--- src/rtl/fetch_byte_stream.sv ---
// Instruction byte streamer: fetches aligned 64-bit words into a small FIFO and emits one byte plus PC per cycle.
// Define FETCH_BYPASS_EN to forward a response straight to inst when the FIFO is empty (0-cycle latency).
module fetch_byte_stream #(
  parameter int                ADDR_W   = 32,
  parameter int                DEPTH    = 4,
  parameter logic [ADDR_W-1:0] RESET_PC = '0
) (
  input  logic              clk,
  input  logic              rstn,
  input  logic              redirect_valid,
  input  logic [ADDR_W-1:0] redirect_pc,
  output logic              imem_req_valid,
  input  logic              imem_req_ready,
  output logic [ADDR_W-1:0] imem_req_addr,
  input  logic              imem_rsp_valid,
  input  logic [63:0]       imem_rsp_data,
  output logic              inst_valid,
  input  logic              inst_ready,
  output logic [7:0]        inst,
  output logic [ADDR_W-1:0] pc
);

  localparam int PW = $clog2(DEPTH);
  localparam int CW = PW + 1;
  localparam logic [ADDR_W-1:0] RESET_BASE = {RESET_PC[ADDR_W-1:3], 3'b000};

  typedef enum logic [0:0] {
    S_RUN   = 1'b0,
    S_FLUSH = 1'b1
  } state_t;

  state_t            state;
  state_t            state_next;

  logic [63:0]       fifo_data [DEPTH];
  logic [ADDR_W-1:0] fifo_addr [DEPTH];
  logic [PW-1:0]     rd_ptr;
  logic [PW-1:0]     wr_ptr;
  logic [CW-1:0]     count;
  logic [CW-1:0]     outstanding;
  logic [CW-1:0]     drop_cnt;
  logic [CW-1:0]     drop_cnt_next;
  logic [CW:0]       credit_used;
  logic [ADDR_W-1:0] fetch_addr;
  logic [ADDR_W-1:0] rsp_addr;
  logic [ADDR_W-1:0] redirect_base;
  logic [2:0]        byte_off;
  logic              req_enable;

  logic              in_flush;
  logic              req_fire;
  logic              rsp_live;
  logic              rsp_drop;
  logic              rsp_accept;
  logic              consume;
  logic              push;
  logic              pop;
  logic [63:0]       head_word;
  logic [ADDR_W-1:0] head_addr;

  // Requests are gated by a credit check so an issued word always has a FIFO slot waiting for it.
  assign credit_used    = {1'b0, count} + {1'b0, outstanding};
  assign imem_req_valid = req_enable && !redirect_valid && (credit_used < (CW+1)'(DEPTH));
  assign imem_req_addr  = fetch_addr;
  assign req_fire       = imem_req_valid && imem_req_ready;
  assign redirect_base  = {redirect_pc[ADDR_W-1:3], 3'b000};

  // A response with nothing outstanding can only be left over from before a reset, so it is ignored.
  assign rsp_live   = imem_rsp_valid && (outstanding != '0);
  assign rsp_drop   = rsp_live && in_flush;
  assign rsp_accept = rsp_live && !in_flush && !redirect_valid;
  assign push       = rsp_accept;
  assign consume    = inst_valid && inst_ready && !redirect_valid;
  assign pop        = consume && (byte_off == 3'd7);

  always_comb begin
    drop_cnt_next = drop_cnt;
    if (redirect_valid) begin
      drop_cnt_next = outstanding - CW'(rsp_live);
    end else if (rsp_drop) begin
      drop_cnt_next = drop_cnt - CW'(1);
    end
  end

  always_ff @(posedge clk or negedge rstn) begin
    if (!rstn) begin
      state <= S_RUN;
    end else begin
      state <= state_next;
    end
  end

  always_comb begin
    state_next = state;
    case (state)
      S_RUN:   if (drop_cnt_next != '0) state_next = S_FLUSH;
      S_FLUSH: if (drop_cnt_next == '0) state_next = S_RUN;
      default: state_next = S_RUN;
    endcase
  end

  always_comb begin
    in_flush = (state == S_FLUSH);
  end

`ifdef FETCH_BYPASS_EN
  logic bypass;
  assign bypass = (count == '0) && rsp_accept;

  always_comb begin
    inst_valid = (count != '0) || bypass;
    head_word  = bypass ? imem_rsp_data : fifo_data[rd_ptr];
    head_addr  = bypass ? rsp_addr : fifo_addr[rd_ptr];
  end
`else
  always_comb begin
    inst_valid = (count != '0);
    head_word  = fifo_data[rd_ptr];
    head_addr  = fifo_addr[rd_ptr];
  end
`endif

  // Outputs are forced to zero whenever no byte is presented, which also covers the reset state.
  always_comb begin
    inst = 8'h00;
    pc   = '0;
    if (inst_valid) begin
      inst = head_word[{byte_off, 3'b000} +: 8];
      pc   = head_addr | {{(ADDR_W-3){1'b0}}, byte_off};
    end
  end

  always_ff @(posedge clk or negedge rstn) begin
    if (!rstn) begin
      req_enable  <= 1'b0;
      count       <= '0;
      rd_ptr      <= '0;
      wr_ptr      <= '0;
      outstanding <= '0;
      drop_cnt    <= '0;
      fetch_addr  <= RESET_BASE;
      rsp_addr    <= RESET_BASE;
      byte_off    <= RESET_PC[2:0];
    end else begin
      req_enable  <= 1'b1;
      drop_cnt    <= drop_cnt_next;
      outstanding <= outstanding + CW'(req_fire) - CW'(rsp_live);
      if (redirect_valid) begin
        count      <= '0;
        rd_ptr     <= '0;
        wr_ptr     <= '0;
        fetch_addr <= redirect_base;
        rsp_addr   <= redirect_base;
        byte_off   <= redirect_pc[2:0];
      end else begin
        count <= count + CW'(push) - CW'(pop);
        if (req_fire) fetch_addr <= fetch_addr + ADDR_W'(8);
        if (push) begin
          wr_ptr   <= wr_ptr + PW'(1);
          rsp_addr <= rsp_addr + ADDR_W'(8);
        end
        if (pop) rd_ptr <= rd_ptr + PW'(1);
        if (consume) byte_off <= byte_off + 3'd1;
      end
    end
  end

  always_ff @(posedge clk) begin
    if (push) begin
      fifo_data[wr_ptr] <= imem_rsp_data;
      fifo_addr[wr_ptr] <= rsp_addr;
    end
  end

endmodule

--- config.mk ---
export PLATFORM = asap7
export DESIGN_NAME = fetch_byte_stream
export DESIGN_NICKNAME = d
export VERILOG_FILES = /design/src/rtl/fetch_byte_stream.sv
export SDC_FILE = /design/constraint.sdc
export NUM_CORES = 1
export LEC_CHECK = 0
export BUFFER_PORTS_ARGS = -buffer_cell BUFx3_ASAP7_75t_R
export CAP_MARGIN = 10
export CORE_ASPECT_RATIO = 1.25
export CORE_UTILIZATION = 55
export CORNER = TC
export DETAILED_ROUTE_END_ITERATION = 7
export GPL_TIMING_DRIVEN = 0
export PLACE_DENSITY = 0.79
export SYNTH_ARGS = -nofsm -noshare
export SYNTH_HDL_FRONTEND = slang
export SYNTH_SLANG_ARGS = --single-unit
--- constraint.sdc ---
# times in ps, capacitances in fF
create_clock -name clk -period 380 [get_ports clk]
set_clock_uncertainty 15 [all_clocks]
set_input_delay 76 -clock clk [delete_from_list [all_inputs] [get_ports clk]]
set_output_delay 76 -clock clk [all_outputs]
set_load 2 [all_outputs]
==> results of run 1 <==
cells in the mapped netlist, drive strengths merged (9+ instances only):
cell type	n
OR4	24
AND3	36
OR2	18
NAND2	256
OA21	93
AO221	10
NOR2	147
NOR3	9
DFFHQN	372
OR5	12
OAI21	14
AOI21	63
AO21	304
XOR2	20
OR3	40
OA33	28
INV	234
AND4	13
DFFASRHQN	76
OA211	194
AND2	224
XNOR2	23
BUF	204
through the flow:
stage	power (uW)	hold slack, ps	setup slack [ps]	area (um2)
global route	4480	-0.0833	-121	374
global placement	3210	38.2	-44.7	341
finish	4390	-1.67	-115	374
floorplan	3000	37.1	1.40	321
detailed placement	3230	38.7	-46.6	341
CTS	4350	0.0120	-112	368
routing by layer:
layer / vias up / part of all wire, %
M4: 263 / 12
M5: 4 / 3.6
M2: 13271 / 31
M1: 8954 / -
M6: 2 / 0.023
M7: - / 0.023
M3: 2036 / 53
final timing paths:
| check | startpoint | endpoint | cells after the start |
|---|---|---|---|
| max | rd_ptr[1] | inst[4] | 8 |
| min | redirect_pc[28] | imem_req_addr[28] | 3 |
| max reg2reg | outstanding[1] | count[2] | 11 |
| min reg2reg | fifo_addr[0][18] | fifo_addr[0][18] | 1 |
| max in group asynchronous | rstn | rsp_addr[13] | 2 |
| min in group asynchronous | rstn | imem_req_addr[25] | 2 |
report_power, final:
| group | leakage, uW | internal, uW | total, uW | switching [uW] |
|---|---|---|---|---|
| Combinational | 0.267 | 713 | 1240 | 524 |
| Clock | 0.0177 | 599 | 1120 | 525 |
| Sequential | 0.0950 | 1830 | 2030 | 191 |
| Total | 0.379 | 3150 | 4390 | 1240 |
final cells by class:
| class | instances | area share (%) |
|---|---|---|
| Multi-Input combinational cell | 1556 | 41.4 |
| Sequential cell | 448 | 36.7 |
| Timing Repair Buffer | 332 | 7.69 |
| Buffer | 204 | 5.75 |
| Inverter | 234 | 2.78 |
| Clock buffer | 33 | 2.75 |
| Tap cell | 198 | 1.55 |
| Tie cell | 80 | 0.936 |
| Clock inverter | 11 | 0.394 |
kinds of logic (layout without fill, tap and decap cells):
group	count (synthesis)	in the layout	share of synthesized area [%]
other	2	80	0.0276
DFF	448	448	43.3
and+or+nand+nor	786	786	22.3
buffers and inverters	438	814	8.00
adders and majority gates	3	3	0.170
AOI/OAI and AO/OA	724	724	24.0
xor gates and xnor gates	43	43	2.18
flip-flops by register name, summed over array words and instances, names as in the netlist, 3 cells and up:
name           flops
rsp_addr          29
drop_cnt           3
count              3
outstanding        3
byte_off           3
fifo_data        256
imem_req_addr     29
fifo_addr        116
what timing repair did:
action	CTS	global route
pin swaps	7	5
endpoints found under the hold margin	234	16
setup endpoints to repair	47	72
resized for setup	164	71
gates cloned	4	3
setup buffers	13	6
hold buffers	121	13
worst reg2reg max path: cells and delay by family (launching register included):
kind,cells,stage delay [ps]
xor gates and xnor gates,2,70
AOI/OAI and AO/OA,1,26
adders and majority gates,1,27
DFF,1,69
buffers and inverters,3,70
and+or+nand+nor,4,88
==> flow_summary.ini, run 1 <==
[routing]
m4_length_um = 1040
first_iter_violations = 573
first_pass_iters = 6
vias_per_cell = 7.92
drc_errors = 0
final_antenna_net_count = 0
vias = 24530
wl_per_cell_um = 2.77
wl_m3_um = 4550
drt-m2-wl_um = 2660
wirelength_um = 8570

[clock_tree]
cts-buffers-inserted = 24
cts.sinks = 448
clk_pin_slew_worst_paths_ps = 27
insertion_delay_ps = 103
cts_root_buf = BUFx8
cts.htree.levels = 1
cts_tree = done
cts_buffer_depth = 3

[synthesis]
netlist_area_um2 = 317
avgSynthCellArea_um2 = 0.130
synth_top_area_share_pct = 34.3
async_flop_share_pct = 17.0
synth_cell_types = 36
yosys.area.top_type = DFFHQNx1
synth_seq_cells = 448
synth-seq-area-share_pct = 43.3
yosys_warnings = 1
synthTopCellsByArea = DFFHQNx1, DFFASRHQNx1, AO21x1, OA211x2, NAND2x1
ys_dominant_reg_cell = DFFHQNx1
syn_inst = 2444

[die]
initial_core_util_pct = 55.4
die_y_um = 28.8
boundaryPins = 176
die_x_um = 23.5
core_region_area_um2 = 572
rows = 99
die_area_um2 = 676

[cells_and_area]
n_antenna_cell = 0
fin_util_pct = 65.4
layout.cells.most_common = DFFHQNx1
fillers = 2762
final_nets = 2984
seq_area_um2 = 137
syn_to_final_growth_pct = 18.0
drive_gt1_share_pct = 41.4
instances_no_fill = 3096
multi_input_area_um2 = 155
mostFrequentLayoutCells = DFFHQNx1, AO21x1, BUFx2, NAND2x1, INVx1

[sta]
setup_viol = 39
slew_violations = 0
slew-limit-headroom_pct = 12.9
hold_violations = 2
finalWorstSetupSlack_ps = -115
tightestPinTransition_ps = 279
rsz0062_at_grt = yes
fmax_ghz = 2.02
worst_hold_slack_ps = -1.67
setup_tns_ps = -3157
period_share_pct = 130
layout_min_cycle_time_ps = 495

[outcome]
outcome = finished, violations left
violations = hold timing, setup timing

[grt]
grt_use_m4_pct = 3.25
grt_pass1_wl_um = 12600
gr-max-usage-layer = M3
grt_max_degree = 77
gr-usage-m3_pct = 33.8
grt_util_all_layers_pct = 14.7
gr-total-overflow = 0
m2_usage_pct = 30.3
grt_pass1_vias = 22498

[worst_setup_path]
path_buf_inv = 4
crit_type = flip-flop to output port
r2r_slack_ps = -3
start_kind = flip-flop
worstSetupEndpointType = output port
critPathRequiredTime_ps = 289
critPathMaxStageDelay_ps = 76
path_common_cell = BUFx6f
crit_arrival_ps = 404
path_delay_family = buffers and inverters
worst_path_max_delay_cell = DFFASRHQNx1
crit_chain = INVx2, BUFx6f, BUFx6f, OA211x2, OA33x2, AND3x1, OR2x2, BUFx3
cp_max_fo = 10

[power]
powerDensity_nw_per_um2 = 11700
vdd_drop_max_uv = 9920
p_leak_uw = 0.379

[placement]
dp_cells = 2892
gp_congestion = 0.625
dpl.hpwl_um = 6140
portBuffers = 172

[worst_hold_path]
hold_class = primary input to flip-flop

[job]
maxCapViolations = 0
(Power assumes the default switching activity.)
==> run 2: changes to the inputs <==
ABC_AREA = 1   (was not set)
CTS_BUF_LIST = BUFx16f_ASAP7_75t_R   (was not set)
PLACE_DENSITY = 0.78   (was 0.79)
SLEW_MARGIN = 5   (was not set)
==> run 2 against run 1 <==
The run ends with setup timing unresolved. Clock power down 7%. Highest routed layer is now M6. Final cell count down 5.3%. Synthesized cell count down 1.1%. Worst hold slack better by 4.5 ps. Largest cell class unchanged. Critical path type unchanged.
==> flow_summary.ini, run 2 <==
[grt]
grt_max_degree = 77
gr-total-overflow = 0
grt_pass1_vias = 21697
grt_util_all_layers_pct = 13.7
grt_pass1_wl_um = 11900

[placement]
place_ws_ps = -67.4
portBuffers = 172
gp_congestion = 0.594
dpl.hpwl_um = 5870

[worst_setup_path]
timing.rr.start = imem_req_addr[3]
crit_chain = BUFx6f, BUFx12f, BUFx3, AO21x1, AOI21x1, OAI21x1, AND4x1, NOR2x1, BUFx3
reg2reg_to = imem_req_addr[28]
worstSetupEndpointType = output port
r2r_slack_ps = 11
cp_max_fo = 10
reg2reg_depth = 7
critPathLaunch = rd_ptr[0]
critPathMaxStageDelay_ps = 59
start_kind = flip-flop
worst_path_max_delay_cell = DFFASRHQNx1
path_common_cell = BUFx3
crit_arrival_ps = 359
critPathRequiredTime_ps = 289
crit_type = flip-flop to output port

[worst_hold_path]
hold_class = primary input to flip-flop
min-delay-start = imem_rsp_data[18]
whs_path_depth = 2
holdPathEnd = fifo_data[3][18]

[clock_tree]
cts.sinks = 448
cts-buffers-inserted = 24
cts_buffer_depth = 3
cts_tree = done
insertion_delay_ps = 81
cts.htree.levels = 1
clk_pin_slew_worst_paths_ps = 19
cts_root_buf = BUFx16f

[job]
maxCapViolations = 0

[synthesis]
post-synth-top-count-cell = AO21x1
ys_dominant_reg_cell = DFFHQNx1
yosys.area.top_type = DFFHQNx1
ys_top_cells_by_count = AO21x1, NOR2x1, DFFHQNx1
synth_cell_types = 38
synth-seq-area-share_pct = 43.1
syn_inst = 2416
synth_top_area_share_pct = 34.0
synthTopCellsByArea = DFFHQNx1, AO21x1, NOR2x1, DFFASRHQNx1, AOI21x1
netlist_area_um2 = 319
yosys_warnings = 1
avgSynthCellArea_um2 = 0.132
synth_seq_cells = 448
async_flop_share_pct = 17.0

[routing]
wl_per_cell_um = 2.72
first_pass_iters = 4
wirelength_um = 7970
drc_errors = 0
first_iter_violations = 381
final_antenna_net_count = 0
wl_m3_um = 4280
drt-m2-wl_um = 2590
vias = 23083
m4_length_um = 822
vias_per_cell = 7.87

[sta]
finalWorstSetupSlack_ps = -70.3
setup_viol = 37
period_share_pct = 119
rsz0062_at_grt = yes
fmax_ghz = 2.22
slew_violations = 0
hold_violations = 0
layout_min_cycle_time_ps = 450
slew-limit-headroom_pct = 66.2
tightestPinTransition_ps = 108

[die]
rows = 99
core_region_area_um2 = 574
die_x_um = 23.5
die_area_um2 = 680
die_y_um = 28.9
boundaryPins = 176
initial_core_util_pct = 55.5

[power]
switchingPower_uw = 1320
internal_power_uw = 3050
powerDensity_nw_per_um2 = 12100
vdd_drop_max_uv = 9000
clkPwrFrac_pct = 23.8
finalPower_uw = 4370
swShare_pct = 30.2
seqPwrFrac_pct = 46.4
p_leak_uw = 0.344
p_comb_share_pct = 29.8

[cells_and_area]
largest_register_ff_count = 256
drive_gt1_share_pct = 20.5
syn_to_final_growth_pct = 13.5
reg.largest.list = fifo_data x256, fifo_addr x116
final_nets = 2820
largest_register = fifo_data
layout.cells.most_common = AO21x1
mostFrequentLayoutCells = AO21x1, NOR2x1, DFFHQNx1, BUFx3, AOI21x1
n_antenna_cell = 0

[outcome]
outcome = finished, violations left
violations = setup timing
run 2: per-layer routing:
metal  GRT usage, %  up-vias  share of wire, %
M1                -     8632                 -
M2             29.0    12656                33
M3             31.6     1617                54
M4             2.57      176                10
M5             3.09        2               3.4
M6                0        0             0.050
M7                0        -                 0
run 2: cells by family after synthesis:
logic type	Yosys count	synth area share [%]
xor+xnor	18	0.906
simple gates	642	18.1
fa+ha+maj	3	0.169
compound gates	1019	30.3
other cells	2	0.0274
flops	448	43.1
buf+inv	284	7.42
run 2: worst max-delay path, delay by kind of cell, from the launching register on:
kind	cells	cell delay (ps)
flops	1	59
buf+inv	4	107
simple gates	2	50
compound gates	3	64
run 2: worst max-delay path by stage:
stage / depth (start not counted) / endpoint
2_1_floorplan: 9 / inst[7]
3_3_place_gp: 9 / inst[6]
3_5_place_dp: 9 / inst[6]
4_1_cts: 10 / inst[4]
5_1_grt: 11 / inst[2]
6_report: 9 / inst[7]
run 2: repair_timing:
action / CTS / global route
setup buffers: 10 / 4
gates resized for setup: 148 / 20
hold endpoints to repair: 2 / 12
pin swaps: 9 / 9
hold buffers: 2 / 3
endpoints found under the setup margin: 45 / 43
cloned: 3 / 1
run 2: area by class of cell:
type / count / area, um2
Buffer: 178 / 23.4
Clock buffer: 28 / 8.98
Clock inverter: 16 / 1.53
Fill cell: 2944 / 213
Inverter: 105 / 5.10
Multi-Input combinational cell: 1682 / 158
Sequential cell: 448 / 137
Tap cell: 198 / 5.77
Tie cell: 80 / 3.50
Timing Repair Buffer: 196 / 18.1
Timing Repair inverter: 1 / 0.0875
run 2: power groups by stage:
stage               registers [uW]  logic [uW]  clock network [uW]
finish                        2030        1300                1040
detailed placement            2070        1270                   0
global placement              2070        1250                   0
floorplan                     2050        1080                   0
global route                  2040        1350                1070
CTS                           2030        1290                1040
run 2: metrics by stage:
| step | setup TNS [ps] | instance area (um2) | utilization [%] | hold slack (ps) | std cells |
|---|---|---|---|---|---|
| CTS | -2146 | 359 | 62.5 | 0.102 | 2923 |
| global route | -2446 | 362 | 63.0 | 0.622 | 2932 |
| detailed placement | -1961 | 343 | 59.7 | 54.4 | 2864 |
| floorplan | 0 | 322 | - | 39.8 | 2494 |
| global placement | -1885 | 343 | 59.7 | 54.4 | 2864 |
| finish | -2071 | 362 | 63.0 | 2.78 | 2932 |
==> run 3: changes to the inputs <==
CELL_PAD_IN_SITES_DETAIL_PLACEMENT = 0   (was not set)
CELL_PAD_IN_SITES_GLOBAL_PLACEMENT = 1   (was not set)
CORE_UTILIZATION = 44   (was 55)
PLACE_DENSITY = not set   (was 0.78)
PLACE_DENSITY_LB_ADDON = 0.1   (was not set)
RECOVER_POWER = 25   (was not set)
==> run 3 against run 2 <==
The run still ends with setup timing unresolved. Combinational power is essentially flat. Non-clock buffer count increased by 33. Fmax decreased by 1.9%. Worst hold slack improved by 2.5 ps. Final area barely moved. Sequential cell count unchanged. Die area rose by 23%. Clock power shrank 5%. Sequential power is essentially flat. Largest cell class unchanged. Critical endpoint unchanged. Via count shrank 0.19%. First-iteration DRC count grew 8.1%. Register-to-register slack worse by 14 ps.
==> flow_summary.ini, run 3 (synthesized netlist as in run 2, its figures left out) <==
[outcome]
outcome = finished, violations left
violations = setup timing

[worst_setup_path]
reg2reg_depth = 11
critPathRequiredTime_ps = 289
critPathMaxStageDelay_ps = 61
timing.rr.start = outstanding[1]
worst_path_max_delay_cell = DFFASRHQNx1
crit_type = flip-flop to output port
crit_arrival_ps = 368
r2r_slack_ps = -3
crit_chain = BUFx6f, INVx8, BUFx12f, BUFx4f, AO21x1, AOI21x1, OAI21x1, AND3x1, AO21x1, NOR2x1, BUFx3
reg2reg_to = count[2]
path_buf_inv = 5
start_kind = flip-flop
path_delay_family = buffers and inverters
cp_max_fo = 8
path_common_cell = AO21x1
worstSetupEndpointType = output port

[power]
seqPwrFrac_pct = 47.0
vdd_drop_max_uv = 5390
internal_power_uw = 3010
p_leak_uw = 0.339
switchingPower_uw = 1310
clkPwrFrac_pct = 22.8
swShare_pct = 30.4
p_comb_share_pct = 30.2
powerDensity_nw_per_um2 = 11900

[grt]
grt_max_degree = 77
gr-total-overflow = 0
grt_pass1_wl_um = 12700
grt_pass1_vias = 21241
grt_util_all_layers_pct = 12.2

[routing]
drt-m2-wl_um = 3180
first_iter_violations = 412
wl_m3_um = 4750
vias_per_cell = 7.71
vias = 23040
first_pass_iters = 4
wl_per_cell_um = 2.94
final_antenna_net_count = 0
drc_errors = 0
m4_length_um = 658
wirelength_um = 8780

[clock_tree]
insertion_delay_ps = 79
cts_buffer_depth = 3
cts.htree.levels = 1
cts_root_buf = BUFx16f
cts.sinks = 448
clk_pin_slew_worst_paths_ps = 18
cts_tree = done
cts-buffers-inserted = 25

[worst_hold_path]
min-delay-start = imem_rsp_data[5]
whs_path_depth = 2
hold_class = primary input to flip-flop
holdPathEnd = fifo_data[0][5]

[cells_and_area]
largest_register = fifo_data
fillers = 3766
drive_gt1_share_pct = 21.4
syn_to_final_growth_pct = 13.5
layout.cells.most_common = AO21x1
n_antenna_cell = 0
seq_area_um2 = 137
final_nets = 2854
largest_register_ff_count = 256
mostFrequentLayoutCells = AO21x1, NOR2x1, DFFHQNx1, BUFx3, AOI21x1
reg.largest.list = fifo_data x256, fifo_addr x116
multi_input_area_um2 = 158

[sta]
tightestPinTransition_ps = 187
setup_tns_ps = -2305
period_share_pct = 121
slew_violations = 0
finalWorstSetupSlack_ps = -79.2
slew-limit-headroom_pct = 41.6
layout_min_cycle_time_ps = 459
worst_hold_slack_ps = 5.27
hold_violations = 0
fmax_ghz = 2.18
rsz0062_at_grt = yes
setup_viol = 40

[die]
initial_core_util_pct = 44.3
core_region_area_um2 = 720
die_x_um = 26.1
rows = 111
die_area_um2 = 837
die_y_um = 32.1
boundaryPins = 176

[job]
maxCapViolations = 0

[placement]
gp_congestion = 0.573
dpl.hpwl_um = 6390
portBuffers = 172
## run 3: cell count changes in the layout (fill, tap and decap cells not counted), moves of 2 or more
cell     before  now
BUFx2        41  105
BUFx3       250  228
INVx1        98  102
BUFx12f      38   35
BUFx4f       16   13
BUFx16f      28   26
BUFx24        2    0
NAND2x1      96   94
NAND2x2       0    2
## run 3: worst max path at each step
stage                    from  cells after the start  slack (ps)       to
finish              rd_ptr[0]                     11         -79  inst[7]
detailed placement  rd_ptr[1]                      9         -82  inst[6]
global placement    rd_ptr[1]                      9         -82  inst[6]
CTS                 rd_ptr[0]                     10         -78  inst[3]
global route        rd_ptr[0]                     10         -89  inst[6]
floorplan           rd_ptr[0]                      9          11  inst[7]
## run 3: power groups by stage
stage | Combinational [uW] | Clock (uW) | Sequential (uW)
after floorplan | 1080 | 0 | 2050
after global placement | 1270 | 0 | 2070
after detailed placement | 1280 | 0 | 2070
after CTS | 1310 | 988 | 2030
after global routing | 1360 | 1030 | 2040
final | 1300 | 985 | 2030
## run 3: final cells by class
class / count / share of cell area (%)
plain buffers: 179 / 6.29
clock buffers: 26 / 2.30
clock inverters: 17 / 0.278
inverters: 105 / 1.35
multi-input cells: 1682 / 43.7
flip-flops and latches: 448 / 37.9
well taps: 222 / 1.79
tie cells: 80 / 0.967
repair buffers: 228 / 5.34
repair inverters: 1 / 0.0242
## run 3: per-stage QoR
stage	power, uW	util [%]	setup slack (ps)	cells	cell area (um2)
floorplan	3130	-	11.3	2494	322
detailed placement	3350	47.7	-82.2	2888	344
finish	4320	50.2	-79.2	2988	362
global placement	3340	47.7	-82.1	2888	344
CTS	4320	50.1	-78.1	2981	361
global route	4430	50.2	-89.0	2988	362
## run 3: routing by layer
metal	GRT usage, %	vias to the layer above	part of all wire [%]
M5	1.91	0	2.2
M1	-	8699	-
M7	0	-	0
M4	2.00	140	7.5
M6	0	0	0
M2	26.6	12940	36
M3	28.3	1261	54
## run 3: timing repair
item                                    CTS  global route
endpoints found under the setup margin   47            46
cloned                                    1             2
gates resized for setup                 121            34
setup buffers                             8             0
pin swaps                                10             1
hold endpoints to repair                124            11
hold buffers                             41             3
